===== src/rtl/echo_ticks_to_mm.sv =====
// Converts echo pulse widths (50 MHz ticks) to millimetres with a bit-serial
// shift-add multiply, and keeps a moving average of the last 2^AVG_LOG2 distances.
module echo_ticks_to_mm #(
  parameter int MUL      = 225,
  parameter int MUL_W    = 9,
  parameter int SHIFT    = 16,
  parameter int AVG_LOG2 = 2,
  parameter int DIST_W   = 14
) (
  input  logic              clk,
  input  logic              rst_n,
  input  logic [20:0]       in_ticks,
  input  logic              in_valid,
  input  logic              in_timeout,
  input  logic              overrun_clr,
  output logic [DIST_W-1:0] dist_mm,
  output logic [DIST_W-1:0] avg_mm,
  output logic              out_valid,
  output logic              out_of_range,
  output logic              busy,
  output logic              overrun
);

  localparam int TICK_W = 21;
  localparam int ACC_W  = TICK_W + MUL_W;
  localparam int DEPTH  = 1 << AVG_LOG2;
  localparam int SUM_W  = DIST_W + AVG_LOG2;
  localparam int IDX_W  = $clog2(MUL_W + 1);
  localparam int FILL_W = AVG_LOG2 + 1;
  localparam logic [MUL_W-1:0]  MUL_C    = MUL_W'(MUL);
  localparam logic [DIST_W-1:0] DIST_MAX = '1;

  typedef enum logic [1:0] {
    ST_IDLE = 2'd0,
    ST_MUL  = 2'd1,
    ST_AVG  = 2'd2
  } state_t;

  state_t              state_r, state_nx_s;
  logic [TICK_W-1:0]   ticks_r;
  logic [ACC_W-1:0]    acc_r;
  logic [IDX_W-1:0]    idx_r;
  logic [DIST_W-1:0]   hist_r [DEPTH];
  logic [SUM_W-1:0]    sum_r;
  logic [FILL_W-1:0]   fill_r;

  logic                start_s, tmo_s;
  logic [ACC_W-1:0]    part_s, acc_shift_s;
  logic [DIST_W-1:0]   mm_s, avg_s;
  logic [SUM_W-1:0]    sum_new_s;

  // State register
  always_ff @(posedge clk or negedge rst_n) begin
    if (!rst_n) state_r <= ST_IDLE;
    else        state_r <= state_nx_s;
  end

  // Next-state logic; a valid strobe wins over a simultaneous timeout
  always_comb begin
    state_nx_s = state_r;
    start_s    = 1'b0;
    tmo_s      = 1'b0;
    case (state_r)
      ST_IDLE: begin
        if (in_valid) begin
          start_s    = 1'b1;
          state_nx_s = ST_MUL;
        end else if (in_timeout) begin
          tmo_s = 1'b1;
        end else begin
          state_nx_s = ST_IDLE;
        end
      end
      ST_MUL: begin
        if (idx_r == IDX_W'(MUL_W - 1)) state_nx_s = ST_AVG;
        else                            state_nx_s = ST_MUL;
      end
      ST_AVG:  state_nx_s = ST_IDLE;
      default: state_nx_s = ST_IDLE;
    endcase
  end

  // Partial product, saturating conversion and running-sum update
  always_comb begin
    part_s      = MUL_C[idx_r] ? (ACC_W'(ticks_r) << idx_r) : '0;
    acc_shift_s = acc_r >> SHIFT;
    if (|acc_shift_s[ACC_W-1:DIST_W]) mm_s = DIST_MAX;
    else                              mm_s = acc_shift_s[DIST_W-1:0];
    sum_new_s = sum_r + SUM_W'(mm_s) - SUM_W'(hist_r[DEPTH-1]);
    // history becomes full with this sample once DEPTH-1 are already held
    if (fill_r >= FILL_W'(DEPTH - 1)) avg_s = DIST_W'(sum_new_s >> AVG_LOG2);
    else                              avg_s = mm_s;
  end

  // Datapath and registered outputs
  always_ff @(posedge clk or negedge rst_n) begin
    if (!rst_n) begin
      ticks_r      <= '0;
      acc_r        <= '0;
      idx_r        <= '0;
      sum_r        <= '0;
      fill_r       <= '0;
      dist_mm      <= '0;
      avg_mm       <= '0;
      out_valid    <= 1'b0;
      out_of_range <= 1'b0;
      busy         <= 1'b0;
      overrun      <= 1'b0;
      for (int i = 0; i < DEPTH; i++) hist_r[i] <= '0;
    end else begin
      out_valid <= 1'b0;
      busy      <= (state_nx_s != ST_IDLE);
      if ((state_r != ST_IDLE) && (in_valid || in_timeout)) overrun <= 1'b1;
      else if (overrun_clr)                                 overrun <= 1'b0;

      if (start_s) begin
        ticks_r <= in_ticks;
        acc_r   <= '0;
        idx_r   <= '0;
      end else if (tmo_s) begin
        out_valid    <= 1'b1;
        out_of_range <= 1'b1;
        dist_mm      <= DIST_MAX;
      end else if (state_r == ST_MUL) begin
        acc_r <= acc_r + part_s;
        idx_r <= idx_r + IDX_W'(1);
      end else if (state_r == ST_AVG) begin
        dist_mm   <= mm_s;
        avg_mm    <= avg_s;
        sum_r     <= sum_new_s;
        hist_r[0] <= mm_s;
        for (int i = 1; i < DEPTH; i++) hist_r[i] <= hist_r[i-1];
        if (fill_r < FILL_W'(DEPTH)) fill_r <= fill_r + FILL_W'(1);
        out_of_range <= 1'b0;
        out_valid    <= 1'b1;
      end
    end
  end

endmodule


===== config.mk =====
export PLATFORM = asap7
export DESIGN_NAME = echo_ticks_to_mm
export DESIGN_NICKNAME = d
export VERILOG_FILES = /design/src/rtl/echo_ticks_to_mm.sv
export SDC_FILE = /design/constraint.sdc
export NUM_CORES = 1
export LEC_CHECK = 0
export ABC_CLOCK_PERIOD_IN_PS = 1715
export BUFFER_PORTS_ARGS = -buffer_cell BUFx2_ASAP7_75t_R
export CAP_MARGIN = 10
export CORE_ASPECT_RATIO = 1.4
export CORE_MARGIN = 0.75
export CORE_UTILIZATION = 45
export CORNER = WC
export DETAILED_ROUTE_END_ITERATION = 10
export GPL_ROUTABILITY_DRIVEN = 0
export PLACE_DENSITY_LB_ADDON = 0.08
export SLEW_MARGIN = 20
export SYNTH_ARGS = -nofsm -noshare
export SYNTH_HDL_FRONTEND = slang
export SYNTH_SLANG_ARGS = --single-unit

===== constraint.sdc =====
# times in ps, capacitances in fF
create_clock -name clk -period 1715 [get_ports clk]
set_clock_uncertainty 20 [all_clocks]
set_input_delay 85.75 -clock clk [delete_from_list [all_inputs] [get_ports clk]]
set_output_delay 85.75 -clock clk [all_outputs]
set_load 1 [all_outputs]

==> metrics.csv, run 1 <==
stage;metric;value;unit
run_status;status;completed;
logic_synthesis;adder-cell share of the synthesized area;3.725;%
timing;Final Cycle Share;58.03;%
logic_synthesis;Synth Cell Area;166.8;sq um
finish;most frequent cells in the layout;164 x DFFASRHQNx1, 164 x TIEHIx1, 126 x AO21x1;
power_and_ir_drop;P_leak;1.887;uW
floorplanning;Core ar.;368.6;sq um
route;Pre-antenna DRT Iters;4;
power_and_ir_drop;maximum VDD drop;2.410;mV
floorplanning;Die ar.;431.4;sq um
clock_network;H-tree levels;4;
timing;Tightest Pin Transition;233.6;ps
power_and_ir_drop;Power Dens Cells;4411;nW/um^2
critical_path;CP Buf/Inv Count;1;
logic_synthesis;syn avg cell area;0.1370;sq um
route;1st-iter DRT viols;322;
logic_synthesis;post-synthesis xor/xnor area fraction;6.663;%
clock_network;TritonCTS clock tree;done;
logic_synthesis;Netlist cell types;48;
finish;Layout fillers;2029;
floorplanning;# rows;84;
global_route;GR Overflow Total;0;
critical_path;cell mode on critical path;AO21x1;
finish;share of layout cells above drive strength 1;31.03;%
logic_synthesis;Main synth FF type;DFFASRHQNx1;
logic_synthesis;Seq cells post-synth;164;
clock_network;TritonCTS buffer count;17;
clock_network;clock-pin slew on the worst setup and hold paths;22;ps
critical_path;WP data required;1796;ps
route;final wirelength;3939;um
logic_synthesis;largest family of logic cells by synthesized area;compound AO/OA/AOI/OAI gates;
finish;diode count;0;
global_route;vias in the first global route;11250;
finish;multi-input gate area in the final layout;92.61;sq um
logic_synthesis;Yosys Warn Count;1;
critical_path;Max stage delay on crit path;157;ps
critical_path;crit path max fanout;57;
floorplanning;Die X-Extent;17.77;um
logic_synthesis;ys async rst share;100.0;%
finish;area grow syn2layout;14.38;%
job;max-cap violations;0;
route;routed vias;12120;
global_route;pin count of the biggest net entering global routing;65;
timing;fmax;1005;MHz
timing;Final Hold Viols;0;
critical_path;crit end category;flip-flop;
route;antenna-violating nets left;0;
clock_network;Sink Count;164;
critical_path;Worst setup SP type;flip-flop;
timing;Setup violations, final;0;
clock_network;Bufs on Longest Clock Path;2;
finish;Finished Layout Cells;1631;
floorplanning;Initial Util;45.23;%
critical_path;Data arrival, critical path;1076;ps
critical_path;Critical Path, Cell by Cell;BUFx3 -> NAND2x1 -> AND3x2 -> OR2x2 -> OA211x2 -> MAJx2 -> AO21x1 -> AO21x1 -> AO21x1 -> OA211x2 -> OR4x1;
clock_network;Clock Latency Late Sink;118;ps
timing;final setup TNS;0;ps
floorplanning;IO Pins;58;
logic_synthesis;Post-Syn Instances;1217;
finish;Layout Nets;1491;
placed_design;dpl cells;1548;
placed_design;Port Buffers;57;
route;DR DRC count;0;
logic_synthesis;sequential element share of the synthesized area;37.28;%
logic_synthesis;compound-cell area share of the yosys netlist;24.95;%
timing;fin. max-slew vios;0;
logic_synthesis;Simple-Gate Fraction of Synth Area;20.21;%
clock_network;clock root buffer;BUFx8;
worst_hold_path;Hold WC Path Type;input port to flip-flop;
global_route;first-pass GRT wire length;6020;um
timing;Slew headroom;26.99;%
floorplanning;chip height;24.28;um
route;Routed WL per cell;2.415;um
critical_path;crit path kind;flip-flop to flip-flop;
route;Via density;7.432;
timing;RSZ-0062 raised after global routing;no;
placed_design;DP HPWL;2895;um
finish;FF+latch area;62.17;sq um
global_route;Tot GR Track Use;11.09;%
critical_path;crit-path leading delay family;compound AO/OA/AOI/OAI gates;
timing;Period minus WS final;995.2;ps
critical_path;CP max stage cell;DFFASRHQNx1;
-- worst register-to-register path, stage delays in order (launching register included) --
cell and delay (ps):
DFFASRHQNx1 157, BUFx3 136, NAND2x1 68, AND3x2 74, OR2x2 67, OA211x2 78, MAJx2 49, AO21x1 44
AO21x1 53, AO21x1 88, OA211x2 89, OR4x1 56
-- per-layer routing --
metal	vias up	global-route usage, %	wire (um)
M7	-	0	0
M6	0	0	0
M5	0	2.436	90
M4	78	1.617	148
M3	434	28.17	2405
M2	7121	20.51	1294
M1	4488	-	-
-- synth_stat cells (11+ instances only) --
master	count	area [sq um]
OR2x2	26	2.274
AND3x1	103	9.010
OAI21x1	23	2.683
DFFASRHQNx1	164	62.17
BUFx2	62	4.520
XOR2x2	11	1.764
OR4x1	12	1.225
XNOR2x2	55	8.821
OA211x2	50	5.832
INVx1	118	5.161
FAx1	15	3.062
OR3x1	32	2.799
AND4x1	23	2.347
AOI21x1	55	6.415
OA21x2	58	5.919
AND2x2	46	4.024
MAJx2	24	3.149
NAND2x1	77	6.736
AO21x1	126	11.02
AO221x1	15	2.187
NOR2x1	47	4.112
-- layout make-up --
type,count,share of cell area (%)
tap,168,2.568
clock inverter,15,1.682
inverter,119,2.744
clock buffer,17,2.782
tie,164,3.761
timing repair buffer,129,5.313
sequential,164,32.59
multi-input combinational,855,48.56
-- worst paths after layout --
check | endpoint | cells past startpoint | from | slack (ps)
max reg2reg | acc_r[17] | 11 | idx_r[1] | 720
max | acc_r[17] | 11 | idx_r[1] | 720
min in group asynchronous | avg_mm[10] | 4 | rst_n | 24
min reg2reg | out_of_range | 1 | out_of_range | 62
min | overrun | 4 | in_timeout | 14
max in group asynchronous | acc_r[14] | 5 | rst_n | 1465
-- state kept, by name, summed over array words and instances, names as in the netlist --
signal,flops
state_r,2
out_valid,1
dist_mm,14
overrun,1
sum_r,16
hist_r,56
idx_r,4
ticks_r,21
acc_r,30
fill_r,3
avg_mm,14
busy,1
out_of_range,1
-- kinds of logic after synthesis --
group | Yosys count
compound gates | 372
xor+xnor | 69
fa+ha+maj | 39
buf+inv | 197
flops | 164
other cells | 1
simple gates | 375
-- power by group --
group          switching, uW  total [uW]  internal (uW)  leakage (uW)
registers               45.1         192            147         0.383
clock network           46.4         105           58.0         0.151
logic                    260         545            283          1.35
total                    352         841            488          1.89
-- per-stage QoR --
| step | hold slack (ps) | total power [uW] | cell area (sq um) | setup WS, ps | utilization, % |
|---|---|---|---|---|---|
| final | 13.51 | 841.3 | 190.7 | 719.8 | 51.74 |
| after global routing | 11.07 | 872.6 | 190.7 | 698.8 | 51.74 |
| after CTS | 5.133 | 840.0 | 190.2 | 732.0 | 51.58 |
| after detailed placement | 63.88 | 732.3 | 178.0 | 748.0 | 48.28 |
| after global placement | 61.83 | 726.1 | 177.6 | 767.0 | 48.18 |
| after floorplan | 37.50 | 673.0 | 173.9 | 876.0 | - |
-- timing repair --
action	4_1_cts	5_1_grt
setup buffers	0	0
hold buffers	49	0
endpoints found under the hold margin	94	0
Power figures use the tool's default switching activity.
==> run 2, diff against run 1 <==
- ABC_CLOCK_PERIOD_IN_PS: 1715 -> 857
- clock period: 1715 -> 857 ps (I/O delays scaled with it)
==> metrics.csv, run 2 (synthesis results as in run 1) <==
stage;metric;value;unit;change
route;Routed WL per cell;2.324;um;-3.8%
critical_path;crit end category;flip-flop;;
critical_path;crit path max fanout;4;;-93%
critical_path;Max stage delay on crit path;107;ps;-50 ps
timing;Setup violations, final;0;;unchanged
global_route;pin count of the biggest net entering global routing;80;;+23%
route;DR DRC count;0;;unchanged
critical_path;Worst setup SP type;flip-flop;;
timing;RSZ-0062 raised after global routing;yes;;
power_and_ir_drop;Power Dens Cells;8798;nW/um^2;+99%
route;Via density;7.284;;-2.0%
finish;Final Util;52.74;%;+1.0 points
critical_path;CP Buf/Inv Count;2;;+1
clock_network;clock root buffer;BUFx8;;
timing;Final Cycle Share;98.48;%;+40 points
floorplanning;IO Pins;58;;unchanged
finish;diode count;0;;unchanged
finish;most common cell after layout, fill and taps aside;BUFx2;;
floorplanning;Die ar.;431.4;sq um;unchanged
finish;Layout fillers;2048;;+0.94%
critical_path;cell mode on critical path;FAx1;;
finish;biggest regs;hist_r (56), acc_r (30), ticks_r (21);;
route;1st-iter DRT viols;243;;-25%
floorplanning;# rows;84;;unchanged
timing;Tightest Pin Transition;271.7;ps;+38.05 ps
clock_network;clock-pin slew on the worst setup and hold paths;21;ps;about the same
clock_network;Clock Latency Late Sink;116;ps;about the same
worst_hold_path;Hold WC Path Type;input port to async pin;;
run_status;failing checks;negative hold slack;;
power_and_ir_drop;maximum VDD drop;4.424;mV;+84%
placed_design;Post-DP Area;180.8;sq um;+1.6%
global_route;GRT M3 Usage;27.80;%;-0.37 points
critical_path;crit path kind;flip-flop to flip-flop;;
placed_design;DP HPWL;2918;um;+0.80%
floorplanning;Die X-Extent;17.77;um;unchanged
clock_network;Bufs on Longest Clock Path;2;;unchanged
run_status;status;finished with violations;;
finish;Layout Nets;1554;;+4.2%
route;routed vias;12330;;+1.7%
critical_path;WP data required;917;ps;-879 ps
critical_path;crit-path leading delay family;simple AND/OR/NAND/NOR gates;;
route;final wirelength;3934;um;-0.13%
timing;fmax;1185;MHz;+18%
global_route;vias in the first global route;11300;;+0.45%
floorplanning;Core ar.;368.6;sq um;unchanged
finish;Largest register FFs;56;;unchanged
global_route;M4 global-route usage;1.456;%;-0.16 points
finish;multi-input gate area in the final layout;92.63;sq um;about the same
global_route;Tot GR Track Use;11.03;%;-0.060 points
global_route;first-pass GRT wire length;5984;um;-0.60%
finish;Top reg by flops;hist_r;;
timing;Final Hold Viols;2;;+2
timing;Period minus WS final;844.0;ps;-151.2 ps
timing;Slew headroom;15.10;%;-12 points
clock_network;H-tree levels;4;;unchanged
critical_path;Data arrival, critical path;904;ps;-172 ps
critical_path;Worst Setup SP;acc_r[17];;
clock_network;TritonCTS clock tree;done;;
clock_network;TritonCTS buffer count;17;;unchanged
global_route;GRT busiest layer;M3;;
critical_path;Critical Path, Cell by Cell;FAx1 -> INVx1 -> FAx1 -> FAx1 -> INVx1 -> OA21x2 -> AO211x2 -> AND5x1 -> OR4x1 -> AND3x1 -> OA21x2 -> OR4x1 -> AND3x2 -> NOR2x1 -> XNOR2x2;;
clock_network;Sink Count;164;;unchanged
critical_path;CP max stage cell;DFFASRHQNx1;;
route;antenna-violating nets left;0;;unchanged
floorplanning;Initial Util;45.23;%;unchanged
finish;share of layout cells above drive strength 1;33.90;%;+2.9 points
global_route;M2 usage;20.56;%;+0.049 points
timing;Hold WS;-6.084;ps;-19.59 ps
floorplanning;chip height;24.28;um;unchanged
power_and_ir_drop;P_leak;1.942;uW;+2.9%
finish;design area;194.4;sq um;+1.9%
finish;area grow syn2layout;16.60;%;
global_route;GR Overflow Total;0;;unchanged
timing;fin. max-slew vios;0;;unchanged
job;max-cap violations;0;;unchanged
finish;FF+latch area;62.17;sq um;unchanged
route;Pre-antenna DRT Iters;4;;unchanged
critical_path;Crit Reg-Reg Startpoint;acc_r[17];;
finish;most frequent cells in the layout;177 x BUFx2, 164 x DFFASRHQNx1, 164 x TIEHIx1;;
placed_design;Port Buffers;57;;unchanged
-- run 2: area by class of cell --
| type | instances | share of cell area [%] |
|---|---|---|
| clock inverters | 13 | 1.147 |
| repair buffers | 192 | 7.506 |
| well taps | 168 | 2.519 |
| clock buffers | 18 | 2.834 |
| flip-flops and latches | 164 | 31.97 |
| multi-input cells | 855 | 47.64 |
| inverters | 119 | 2.692 |
| tie cells | 164 | 3.689 |
-- run 2: worst reg2reg max path, stage by stage, from the launching register on --
cell and delay, ps:
DFFASRHQNx1 107, FAx1 99, INVx1 31, FAx1 54, FAx1 54, INVx1 25
OA21x2 43, AO211x2 38, AND5x1 36, OR4x1 72, AND3x1 36, OA21x2 42
OR4x1 58, AND3x2 35, NOR2x1 19, XNOR2x2 39
-- run 2: worst paths after layout --
check | slack [ps] | cells past startpoint | end
worst max-delay path | 13 | 15 | sum_r[15]
worst min-delay path | -6 | 4 | hist_r[41]
worst max register to register | 13 | 15 | sum_r[15]
worst min register to register | 63 | 1 | hist_r[54]
max in group asynchronous | 707 | 4 | acc_r[7]
min in group clk | 14 | 6 | overrun
-- run 2: where the power goes --
part / internal (uW) / total, uW / switching [uW]
sequential: 293 / 370 / 75.9
clock: 116 / 202 / 85.4
combinational: 593 / 1140 / 545
-- run 2: repair_timing --
item / CTS / global route
setup buffers: 0 / 4
endpoints found under the hold margin: 106 / 0
setup endpoints to repair: 0 / 4
hold buffers: 75 / 0
-- run 2: per-layer routing --
| layer | vias up | routed length, um |
|---|---|---|
| M2 | 7174 | 1273 |
| M4 | 81 | 185 |
| M1 | 4613 | - |
| M7 | - | 0 |
| M6 | 0 | 0 |
| M3 | 463 | 2382 |
| M5 | 0 | 93 |
-- run 2: stage by stage --
step	total power [uW]	TNS, ps	std cells	hold WS, ps	setup slack (ps)
after floorplan	1345	0	1380	-5.398	17.98
after global placement	1478	0	1583	40.49	23.04
after detailed placement	1484	0	1583	41.06	11.63
after CTS	1705	0	1689	6.038	2.887
after global routing	1772	-21.69	1693	2.329	-7.497
final	1711	0	1693	-6.084	12.99
